$ cat config.mk
export PLATFORM = asap7
export DESIGN_NAME = fir_sequencer
export DESIGN_NICKNAME = d
export VERILOG_FILES = /design/src/rtl/fir_sequencer.sv
export SDC_FILE = /design/constraint.sdc
export NUM_CORES = 1
export LEC_CHECK = 0
export BUFFER_PORTS_ARGS = -buffer_cell BUFx4_ASAP7_75t_R
export CORE_AREA = 0.5 0.5 4.6 4.8
export CORNER = BC
export CTS_CLUSTER_SIZE = 20
export DETAILED_ROUTE_END_ITERATION = 10
export DIE_AREA = 0 0 5.1 5.3
export SLEW_MARGIN = 10
export SYNTH_ARGS = -nofsm -noshare
export SYNTH_HDL_FRONTEND = slang
export SYNTH_SLANG_ARGS = --single-unit
$ cat constraint.sdc
# times in ps, capacitances in fF
create_clock -name clk -period 110 [get_ports clk]
set_input_delay 11 -clock clk [delete_from_list [all_inputs] [get_ports clk]]
set_output_delay 11 -clock clk [all_outputs]
set_load 10 [all_outputs]
$ cat src/rtl/fir_sequencer.sv
// Moore control FSM for a time-multiplexed K-tap FIR: accept sample, LOAD, K x COMPUTE, hold result until out_ready.
// Optional `FIR_SEQ_TAP_CHECK_EN: checks tap_last against an internal cycle count and flags a sticky err.
module fir_sequencer #(
   parameter int K     = 8,
   parameter int CHK_W = $clog2(K + 1)
) (
   input  logic clk,
   input  logic rst,
   input  logic in_valid,
   output logic in_ready,
   output logic shift_en,
   output logic tap_start,
   output logic tap_en,
   input  logic tap_last,
   output logic acc_clr,
   output logic acc_en,
   output logic out_valid,
   input  logic out_ready,
   output logic busy,
   output logic err
);

   localparam logic [1:0] S_IDLE    = 2'd0;
   localparam logic [1:0] S_LOAD    = 2'd1;
   localparam logic [1:0] S_COMPUTE = 2'd2;
   localparam logic [1:0] S_OUTPUT  = 2'd3;

   logic [1:0] state;
   logic [1:0] state_nxt;
   logic       err_set;

`ifdef FIR_SEQ_TAP_CHECK_EN
   logic [CHK_W-1:0] chk_cnt;
   logic             chk_last;
   logic             err_q;

   // chk_cnt holds the number of COMPUTE cycles already completed
   assign chk_last = (chk_cnt == CHK_W'(K - 1));
   assign err_set  = (state == S_COMPUTE) && (tap_last != chk_last);

   always_ff @(posedge clk or posedge rst) begin
      if (rst) begin
         chk_cnt <= '0;
      end else if (state == S_LOAD) begin
         chk_cnt <= '0;
      end else if (state == S_COMPUTE) begin
         chk_cnt <= chk_cnt + 1'b1;
      end
   end

   always_ff @(posedge clk or posedge rst) begin
      if (rst) begin
         err_q <= 1'b0;
      end else if (err_set) begin
         err_q <= 1'b1;
      end
   end

   assign err = err_q;
`else
   assign err_set = 1'b0;
   assign err     = 1'b0;
`endif

   always_comb begin
      state_nxt = state;
      case (state)
         S_IDLE:    if (in_valid) state_nxt = S_LOAD;
         S_LOAD:    state_nxt = S_COMPUTE;
         S_COMPUTE: begin
            // a bad tap sequence abandons the partial result
            if (err_set) begin
               state_nxt = S_IDLE;
            end else if (tap_last) begin
               state_nxt = S_OUTPUT;
            end
         end
         S_OUTPUT:  if (out_ready) state_nxt = S_IDLE;
         default:   state_nxt = S_IDLE;
      endcase
   end

   always_ff @(posedge clk or posedge rst) begin
      if (rst) begin
         state <= S_IDLE;
      end else begin
         state <= state_nxt;
      end
   end

   assign in_ready  = (state == S_IDLE);
   assign shift_en  = (state == S_LOAD);
   assign tap_start = (state == S_LOAD);
   assign acc_clr   = (state == S_LOAD);
   assign tap_en    = (state == S_COMPUTE);
   assign acc_en    = (state == S_COMPUTE);
   assign out_valid = (state == S_OUTPUT);
   assign busy      = (state != S_IDLE);

endmodule

==> flow_summary.json, run 1 <==
{
  "slew_headroom_pct": 89.2,
  "row_count": 15,
  "largest_register_ffs": 2,
  "power_switching_share_pct": 45.7,
  "grt_pass1_wl_um": 87,
  "coreArea_um2": 16.4,
  "maxCapViolCount": 0,
  "synth_seq_cells": 2,
  "worst_pin_slew_ps": 34.5,
  "fillers": 89,
  "syn_to_final_growth_pct": 191,
  "p_sw_w": 0.000326,
  "firstDrtPassIters": 1,
  "cts_tree": "done",
  "root_buffer": "BUFx2",
  "p_leak_nw": 4.53,
  "top_register": "state",
  "cp-end-kind": "primary output",
  "routedWlPerCell_um": 0.694,
  "cp.required_ps": 99,
  "numCtsBuffers": 3,
  "die_w_um": 5.10,
  "yosys_warnings": 1,
  "synthTopCellsByCount": "BUFx2, INVx1, AND2x2, DFFASRHQNx1",
  "via_per_inst": 3.21,
  "drtIter0Drc": 0,
  "netlist_instances": 20,
  "start_util_pct": 13.2,
  "ys_seq_area_share_pct": 35.1,
  "synthSimpleGateAreaFrac_pct": 27.0,
  "routed_wl_um": 50,
  "powerDensity_nw_per_um2": 114000,
  "clkSinkCount": 2,
  "synth_comb_area_leader": "simple AND/OR/NAND/NOR gates",
  "finClkSkew_ps": 0.637,
  "synth-xor-area-share_pct": 0,
  "period_share_pct": 123,
  "critPathMaxFanout": 4,
  "power_frac_seq_pct": 8.6,
  "critPathMostFrequentCell": "BUFx6f",
  "post_synth_fa_ha_maj_area_fraction_pct": 0,
  "fin_hold_ws_ps": 2.33,
  "synth_top_area_share_pct": 35.1,
  "grt_max_degree": 5,
  "die_height_um": 5.30,
  "clk_path_buf_depth": 2,
  "avgSynthCellArea_um2": 0.108,
  "io_pins": 14,
  "start_kind": "flip-flop",
  "p_int_w": 0.000387,
  "netlist_area_um2": 2.16,
  "yosys.area.top_type": "DFFASRHQNx1",
  "wl_m4_um": 6,
  "antenna_cells": 0,
  "synthArstFlopShare_pct": 100,
  "multi_input_area_um2": 0.991,
  "route.m3.wl_um": 26,
  "clock_latency_ps": 24,
  "synthTopCellsByArea": "DFFASRHQNx1, BUFx2, AND2x2, AND2x4, INVx1",
  "synthMostInstantiatedCell": "BUFx2",
  "seq_area_um2": 0.758,
  "vias": 231,
  "place.gp.congestion": 0.472,
  "crit_type": "flip-flop to primary output",
  "synth_compound_area_share_pct": 10.8,
  "dieArea_um2": 27.0,
  "overflow": 0,
  "drv_slew": 0,
  "port_buffers": 12,
  "max_freq_mhz": 7370,
  "vdd.ir_drop.worst_mv": 27.3,
  "cp_cell_sequence": "BUFx6f > INVx4 > AND2x4 > BUFx6f",
  "hold_viol": 0,
  "violations": "negative setup slack",
  "drt-m2-wl_um": 15,
  "rsz0062_at_grt": "yes",
  "track_usage_pct": 2.93,
  "synth.distinct_cells": 13,
  "crit_arrival_ps": 125,
  "max_stage_delay_ps": 40,
  "reg.largest.list": "state: 2 flops",
  "dp_hpwl_um": 37.5,
  "hold_path_class": "input pin to async pin",
  "drive_gt1_share_pct": 76.2,
  "synthFlopType": "DFFASRHQNx1",
  "outcome": "complete, but fails checks",
  "first_global_vias": 230,
  "clkPwrFrac_pct": 7.1,
  "setup_viol": 10,
  "drc": 0,
  "critPathSlowestCell": "DFFASRHQNx1",
  "fin_nets": 49,
  "setup_slack_ps": -25.7,
  "clk_pin_slew_ps": 5,
  "fin_crit_ps": 136,
  "ant_nets": 0,
  "fin_cells": 72,
  "pwr-share-comb_pct": 84.4,
  "final.setup.tns_ps": -210,
  "dpl.cell_count": 63,
  "htree_levels": 1
}
## routing by layer
layer / part of all wire [%] / track usage [%] / up-vias
M4: 12 / 3.54 / 4
M3: 52 / 5.39 / 22
M1: - / - / 95
M6: 0 / 0 / 0
M2: 30 / 4.37 / 110
M7: 0 / 0 / -
M5: 2.0 / 1.33 / 0
## final timing paths
check,start,end,depth (start not counted),slack (ps)
max,state[0],acc_clr,4,-26
min,rst,state[1],3,2
max reg2reg,state[0],state[1],5,-12
min reg2reg,state[1],state[0],3,77
max in group asynchronous,rst,state[0],3,97
min in group clk,in_valid,state[0],2,6
## metrics by stage
stage	power, W	util, %	instance area, µm²	worst slack, ps
after CTS	0.000635	34.0	5.57	-25.1
after detailed placement	0.000500	28.1	4.61	-6.60
final	0.000713	38.2	6.27	-25.7
after floorplan	0.000399	-	2.61	-13.9
after global routing	0.000731	38.2	6.27	-30.1
after global placement	0.000498	28.1	4.61	-5.60
## power groups by stage
stage | clock [W] | sequential, W | combinational, W
floorplan | 0 | 0.0000772 | 0.000322
global placement | 0 | 0.0000612 | 0.000437
detailed placement | 0 | 0.0000617 | 0.000438
CTS | 0.0000510 | 0.0000612 | 0.000523
global route | 0.0000544 | 0.0000619 | 0.000614
finish | 0.0000505 | 0.0000610 | 0.000601
## cells in the final DEF (no fill, tap or decap)
cell type and instances:
BUFx3 3, BUFx12f 3, BUFx4 4, NOR2x2 1, OR2x2 1, INVx4 1, NAND2x1 1, DFFASRHQNx1 2
BUFx6f 10, INVx1 2, AND2x4 3, INVx2 1, TIEHIx1 2, AOI21x1 1, AO32x1 1, TIELOx1 1
BUFx2 5
## logic make-up (layout without fill, tap and decap cells)
family | Yosys count | after routing
buffers and inverters | 8 | 29
flip-flops | 2 | 2
AND/OR/NAND/NOR | 6 | 6
other | 2 | 3
AO/OA/AOI/OAI | 2 | 2
## worst max-delay path: cells and delay by family, from the launching register on
family / cells / cell delay, ps
flops: 1 / 40
buf+inv: 3 / 41
simple gates: 1 / 18
## area by class of cell
class	count	area share, %
Tie cell	3	2.09
Sequential cell	2	12.1
Tap cell	30	14.0
Multi-Input combinational cell	8	15.8
Timing Repair Buffer	22	48.8
Inverter	4	3.72
Clock buffer	3	3.49
## repair_timing
| item | CTS | global route |
|---|---|---|
| hold endpoints to repair | 3 | 0 |
| gates resized for setup | 17 | 7 |
| pin swaps | 1 | 0 |
| endpoints found under the setup margin | 10 | 10 |
| setup buffers | 2 | 2 |
| hold buffers | 2 | 0 |
Note: power is estimated with default switching activity, not from simulation.
==> run 2, diff against run 1 <==
CELL_PAD_IN_SITES_DETAIL_PLACEMENT = 1   (was default)
CELL_PAD_IN_SITES_GLOBAL_PLACEMENT = 1   (was default)
PLACE_DENSITY_LB_ADDON = 0.1   (was default)
clock period = 125 ps   (was 110 ps; I/O delays follow)
==> run 2 against run 1 <==
  * The flow still finishes with violations (negative setup slack)
  * Via count down 7.8%
  * Hold slack worse by 1.5 ps
  * Final cell count down 4.2%
  * Total power down 22%
  * Register-to-register slack better by 16 ps
  * Critical endpoint is now tap_en
  * Largest cell class unchanged
  * Largest power group unchanged
==> flow_summary.json, run 2 (synthesized netlist as in run 1, its figures left out) <==
{
  "outcome": "complete, but fails checks",
  "violations": "negative setup slack",
  "hold_viol": 0,
  "start_kind": "flip-flop",
  "routed_wl_um": 52,
  "drc": 0,
  "dpl.cell_count": 59,
  "cp_cell_sequence": "INVx1 > AND2x4 > BUFx6f",
  "drv_slew": 0,
  "p_leak_nw": 3.71,
  "critPathMaxFanout": 4,
  "overflow": 0,
  "fin_crit_ps": 136,
  "start_util_pct": 13.2,
  "hold_path_class": "input pin to flip-flop",
  "clock_latency_ps": 24,
  "slew_headroom_pct": 89.3,
  "crit_arrival_ps": 124,
  "power.total_w": 0.000559,
  "first_global_vias": 255,
  "p_sw_w": 0.000272,
  "power_switching_share_pct": 48.8,
  "port_buffers": 12,
  "fin_cells": 69,
  "numCtsBuffers": 3,
  "max_stage_delay_ps": 50,
  "grt_util_m3_pct": 5.51,
  "setup_slack_ps": -11.2,
  "reg.largest.list": "state: 2 flops",
  "final.setup.tns_ps": -74.4,
  "syn_to_final_growth_pct": 157,
  "dieArea_um2": 27.0,
  "die_height_um": 5.30,
  "rsz0062_at_grt": "yes",
  "cp.required_ps": 113,
  "antenna_cells": 0,
  "design_area_um2": 5.54,
  "clk_pin_slew_ps": 5,
  "vias": 213,
  "cp-end-kind": "primary output",
  "grt_pass1_wl_um": 86,
  "dp_hpwl_um": 41,
  "crit_type": "flip-flop to primary output",
  "placed_area_um2": 4.14,
  "grt_use_m4_pct": 1.77,
  "p_int_w": 0.000286,
  "htree_levels": 1,
  "setup_viol": 8,
  "grt_max_degree": 5,
  "worst_pin_slew_ps": 34.3,
  "power_frac_seq_pct": 9.3,
  "via_per_inst": 3.09,
  "ant_nets": 0,
  "pwr-share-comb_pct": 82.7,
  "coreArea_um2": 16.4,
  "cts_tree": "done",
  "clkSinkCount": 2,
  "mostFrequentLayoutCell": "BUFx6f",
  "root_buffer": "BUFx2",
  "powerDensity_nw_per_um2": 101000,
  "clk_path_buf_depth": 2,
  "drtIter0Drc": 1,
  "track_usage_pct": 2.96,
  "grt_use_m2_pct": 4.05,
  "period_share_pct": 109,
  "drive_gt1_share_pct": 74.4,
  "clkPwrFrac_pct": 8.0,
  "layout_common_cells": "BUFx6f, BUFx3, BUFx2, BUFx4, AND2x4",
  "top_register": "state",
  "maxCapViolCount": 0,
  "critPathSlowestCell": "DFFASRHQNx1",
  "top_usage_layer": "M3",
  "routedWlPerCell_um": 0.754,
  "row_count": 15,
  "place.gp.congestion": 0.472,
  "fillers": 106,
  "finClkSkew_ps": 0.536,
  "fin_nets": 46,
  "io_pins": 14,
  "largest_register_ffs": 2,
  "max_freq_mhz": 7340,
  "firstDrtPassIters": 2,
  "vdd.ir_drop.worst_mv": 11.5,
  "die_w_um": 5.10
}
[run 2: cell types whose count changed in the layout (fill, tap and decap cells not counted), sizes merged]
cell,change
BUF,-3
[run 2: power by group through the flow]
stage                     sequential (W)  clock (W)  combinational, W
after floorplan                0.0000633          0          0.000260
after global placement         0.0000654          0          0.000324
after detailed placement       0.0000655          0          0.000325
after CTS                      0.0000523  0.0000451          0.000443
after global routing           0.0000530  0.0000470          0.000472
final                          0.0000521  0.0000445          0.000462
[run 2: metal layers]
layer	routed length, µm	share of wire (%)
M3	29	56
M2	13	25
M7	0	0
M5	4	7.7
M6	0	0
M4	5	9.6
[run 2: per-stage QoR]
stage / utilization (%) / hold WS [ps] / setup WS, ps
finish: 33.8 / 0.875 / -11.2
floorplan: - / -0.611 / -0.449
global route: 33.8 / 0.170 / -15.9
CTS: 32.7 / 0.803 / -11.6
detailed placement: 25.2 / 18.5 / 3.03
global placement: 25.2 / 18.3 / 3.56
[run 2: worst paths after layout]
kind	start	end	slack (ps)	depth (start not counted)
max	state[1]	tap_en	-11	3
min	out_ready	state[1]	0.9	2
max reg2reg	state[0]	state[0]	3	5
min reg2reg	state[0]	state[1]	71	4
max in group asynchronous	rst	state[0]	110	3
min in group asynchronous	rst	state[1]	4	3
[run 2: repair_timing]
action / in CTS / in global routing
pin swaps: 2 / 1
hold buffers: 1 / 0
setup buffers: 6 / 1
resized for setup: 17 / 2
setup endpoints to repair: 8 / 9
hold endpoints to repair: 2 / 0
[run 2: final cells by class]
cell class / instances / area [µm²] / share of cell area (%)
Timing Repair Buffer: 19 / 2.35 / 42.4
Inverter: 4 / 0.219 / 3.95
Clock buffer: 3 / 0.219 / 3.95
Sequential cell: 2 / 0.758 / 13.7
Multi-Input combinational cell: 8 / 0.991 / 17.9
Tap cell: 30 / 0.875 / 15.8
Tie cell: 3 / 0.131 / 2.37
[run 2: worst max-delay path, delay by kind of cell (launching register included)]
kind	cells	cell delay (ps)
DFF	1	50
and+or+nand+nor	1	17
buffers and inverters	2	31
==> run 3, diff against run 2 <==
PLACE_DENSITY_LB_ADDON = 0.15   (was 0.1)
==> run 3 against run 2 <==
  * The flow still finishes with violations (negative setup slack)
  * Wire length shrank 5.8%
  * Worst setup slack lost 2.3 ps
  * Hold slack gained 2.5 ps
  * Combinational power shrank 5.0%
==> flow_summary.json, run 3 (synthesized netlist as in run 1, its figures left out) <==
{
  "post-route-util_pct": 33.2,
  "drc": 0,
  "power_switching_share_pct": 49.4,
  "r2r_slack_ps": 3,
  "grt_use_m4_pct": 1.59,
  "grt_use_m2_pct": 4.55,
  "dieArea_um2": 27.0,
  "row_count": 15,
  "firstDrtPassIters": 2,
  "antenna_cells": 0,
  "drive_gt1_share_pct": 71.1,
  "powerDensity_nw_per_um2": 98900,
  "period_share_pct": 111,
  "root_buffer": "BUFx2",
  "outcome": "complete, but fails checks",
  "grt_max_degree": 5,
  "io_pins": 14,
  "drtIter0Drc": 1,
  "path_delay_family": "flip-flops",
  "place.gp.congestion": 0.472,
  "routed_wl_um": 49,
  "cp.depth": 3,
  "crit_type": "flip-flop to primary output",
  "cts_tree": "done",
  "rsz0062_at_grt": "yes",
  "cp-end-kind": "primary output",
  "p_leak_nw": 3.65,
  "clk_pin_slew_ps": 6,
  "drv_slew": 0,
  "fillers": 110,
  "via_per_inst": 3.07,
  "port_buffers": 12,
  "violations": "negative setup slack",
  "setup_slack_ps": -13.4,
  "worst-path-buf-inv": 2,
  "placed_area_um2": 4.14,
  "clock_latency_ps": 24,
  "max_freq_mhz": 7220,
  "vias": 209,
  "die_w_um": 5.10,
  "fin_nets": 45,
  "power_frac_seq_pct": 9.9,
  "finClkSkew_ps": 0.875,
  "clk_path_buf_depth": 2,
  "clkSinkCount": 2,
  "hold_viol": 0,
  "routedWlPerCell_um": 0.721,
  "vdd.ir_drop.worst_mv": 16.8,
  "reg.largest.list": "state: 2 flops",
  "crit_arrival_ps": 126,
  "p_int_w": 0.000272,
  "die_height_um": 5.30,
  "r2r_cells": 5,
  "multi_input_area_um2": 0.933,
  "hold_path_class": "input pin to async pin",
  "largest_register_ffs": 2,
  "start_util_pct": 13.2,
  "clkPwrFrac_pct": 8.4,
  "start_kind": "flip-flop",
  "syn_to_final_growth_pct": 152,
  "top_register": "state",
  "grt_util_m3_pct": 4.41,
  "dp_hpwl_um": 39.5,
  "track_usage_pct": 2.96,
  "critPathMaxFanout": 4,
  "design_area_um2": 5.44,
  "layout_common_cells": "BUFx6f, BUFx2, BUFx4, BUFx3, AND2x4",
  "ant_nets": 0,
  "max_stage_delay_ps": 52,
  "slew_headroom_pct": 88.3,
  "grt_pass1_wl_um": 82,
  "cp_cell_sequence": "INVx1 > AND2x4 > BUFx6f",
  "fin_crit_ps": 138,
  "seq_area_um2": 0.758,
  "cp.required_ps": 113,
  "top_usage_layer": "M2",
  "mostFrequentLayoutCell": "BUFx6f",
  "htree_levels": 1,
  "numCtsBuffers": 3,
  "critPathSlowestCell": "DFFASRHQNx1",
  "coreArea_um2": 16.4,
  "p_sw_w": 0.000265,
  "worst_pin_slew_ps": 37.5,
  "pwr-share-comb_pct": 81.7,
  "setup_viol": 8,
  "final.setup.tns_ps": -74.1,
  "first_global_vias": 220,
  "maxCapViolCount": 0,
  "overflow": 0
}
run 3: changes by cell type in the layout (fill, tap and decap cells not counted):
| cell | change |
|---|---|
| NOR2x1 | +1 |
| BUFx12f | +1 |
| BUFx6f | -2 |
| NOR2x2 | -1 |
| BUFx3 | -1 |
| BUFx2 | +1 |
run 3: worst min-delay path, delay by kind of cell:
family	cells	cell delay, ps
buf+inv	3	35
run 3: path summary, 6_finish.rpt:
kind / from / to
max in group asynchronous: rst / state[0]
worst max-delay path: state[1] / tap_en
worst min-delay path: rst / state[1]
min in group clk: in_valid / state[0]
worst max register to register: state[0] / state[0]
worst min register to register: state[1] / state[0]
run 3: power groups by stage:
stage	registers, W	logic, W	clock network [W]
3_3_place_gp	0.0000651	0.000325	0
4_1_cts	0.0000651	0.000395	0.0000457
5_1_grt	0.0000540	0.000449	0.0000474
6_report	0.0000532	0.000439	0.0000453
3_5_place_dp	0.0000654	0.000325	0
2_1_floorplan	0.0000633	0.000260	0
run 3: final cells by class:
type | instances | share of cell area, %
sequential | 2 | 13.9
clock buffer | 3 | 4.02
multi-input combinational | 8 | 17.2
inverter | 4 | 4.02
timing repair buffer | 18 | 42.4
tap | 30 | 16.1
tie | 3 | 2.41
run 3: per-layer routing:
layer	routed length [µm]	part of all wire, %
M3	20	41
M2	15	31
M7	0	0
M4	5	10
M6	0	0
M5	7	14
run 3: timing repair:
item	CTS	global route
hold endpoints to repair	3	0
resized for setup	15	3
endpoints found under the setup margin	8	9
hold buffers	2	0
setup buffers	3	1
pin swaps	1	0
run 3: through the flow:
step / std cells / setup WS (ps) / hold WS, ps / power, W
after floorplan: 21 / -0.449 / -0.611 / 0.000323
after global placement: 59 / 3.46 / 17.7 / 0.000390
after detailed placement: 59 / 2.50 / 18.3 / 0.000391
after CTS: 67 / -15.3 / 3.73 / 0.000506
after global routing: 68 / -18.0 / 4.77 / 0.000551
final: 68 / -13.4 / 3.36 / 0.000538
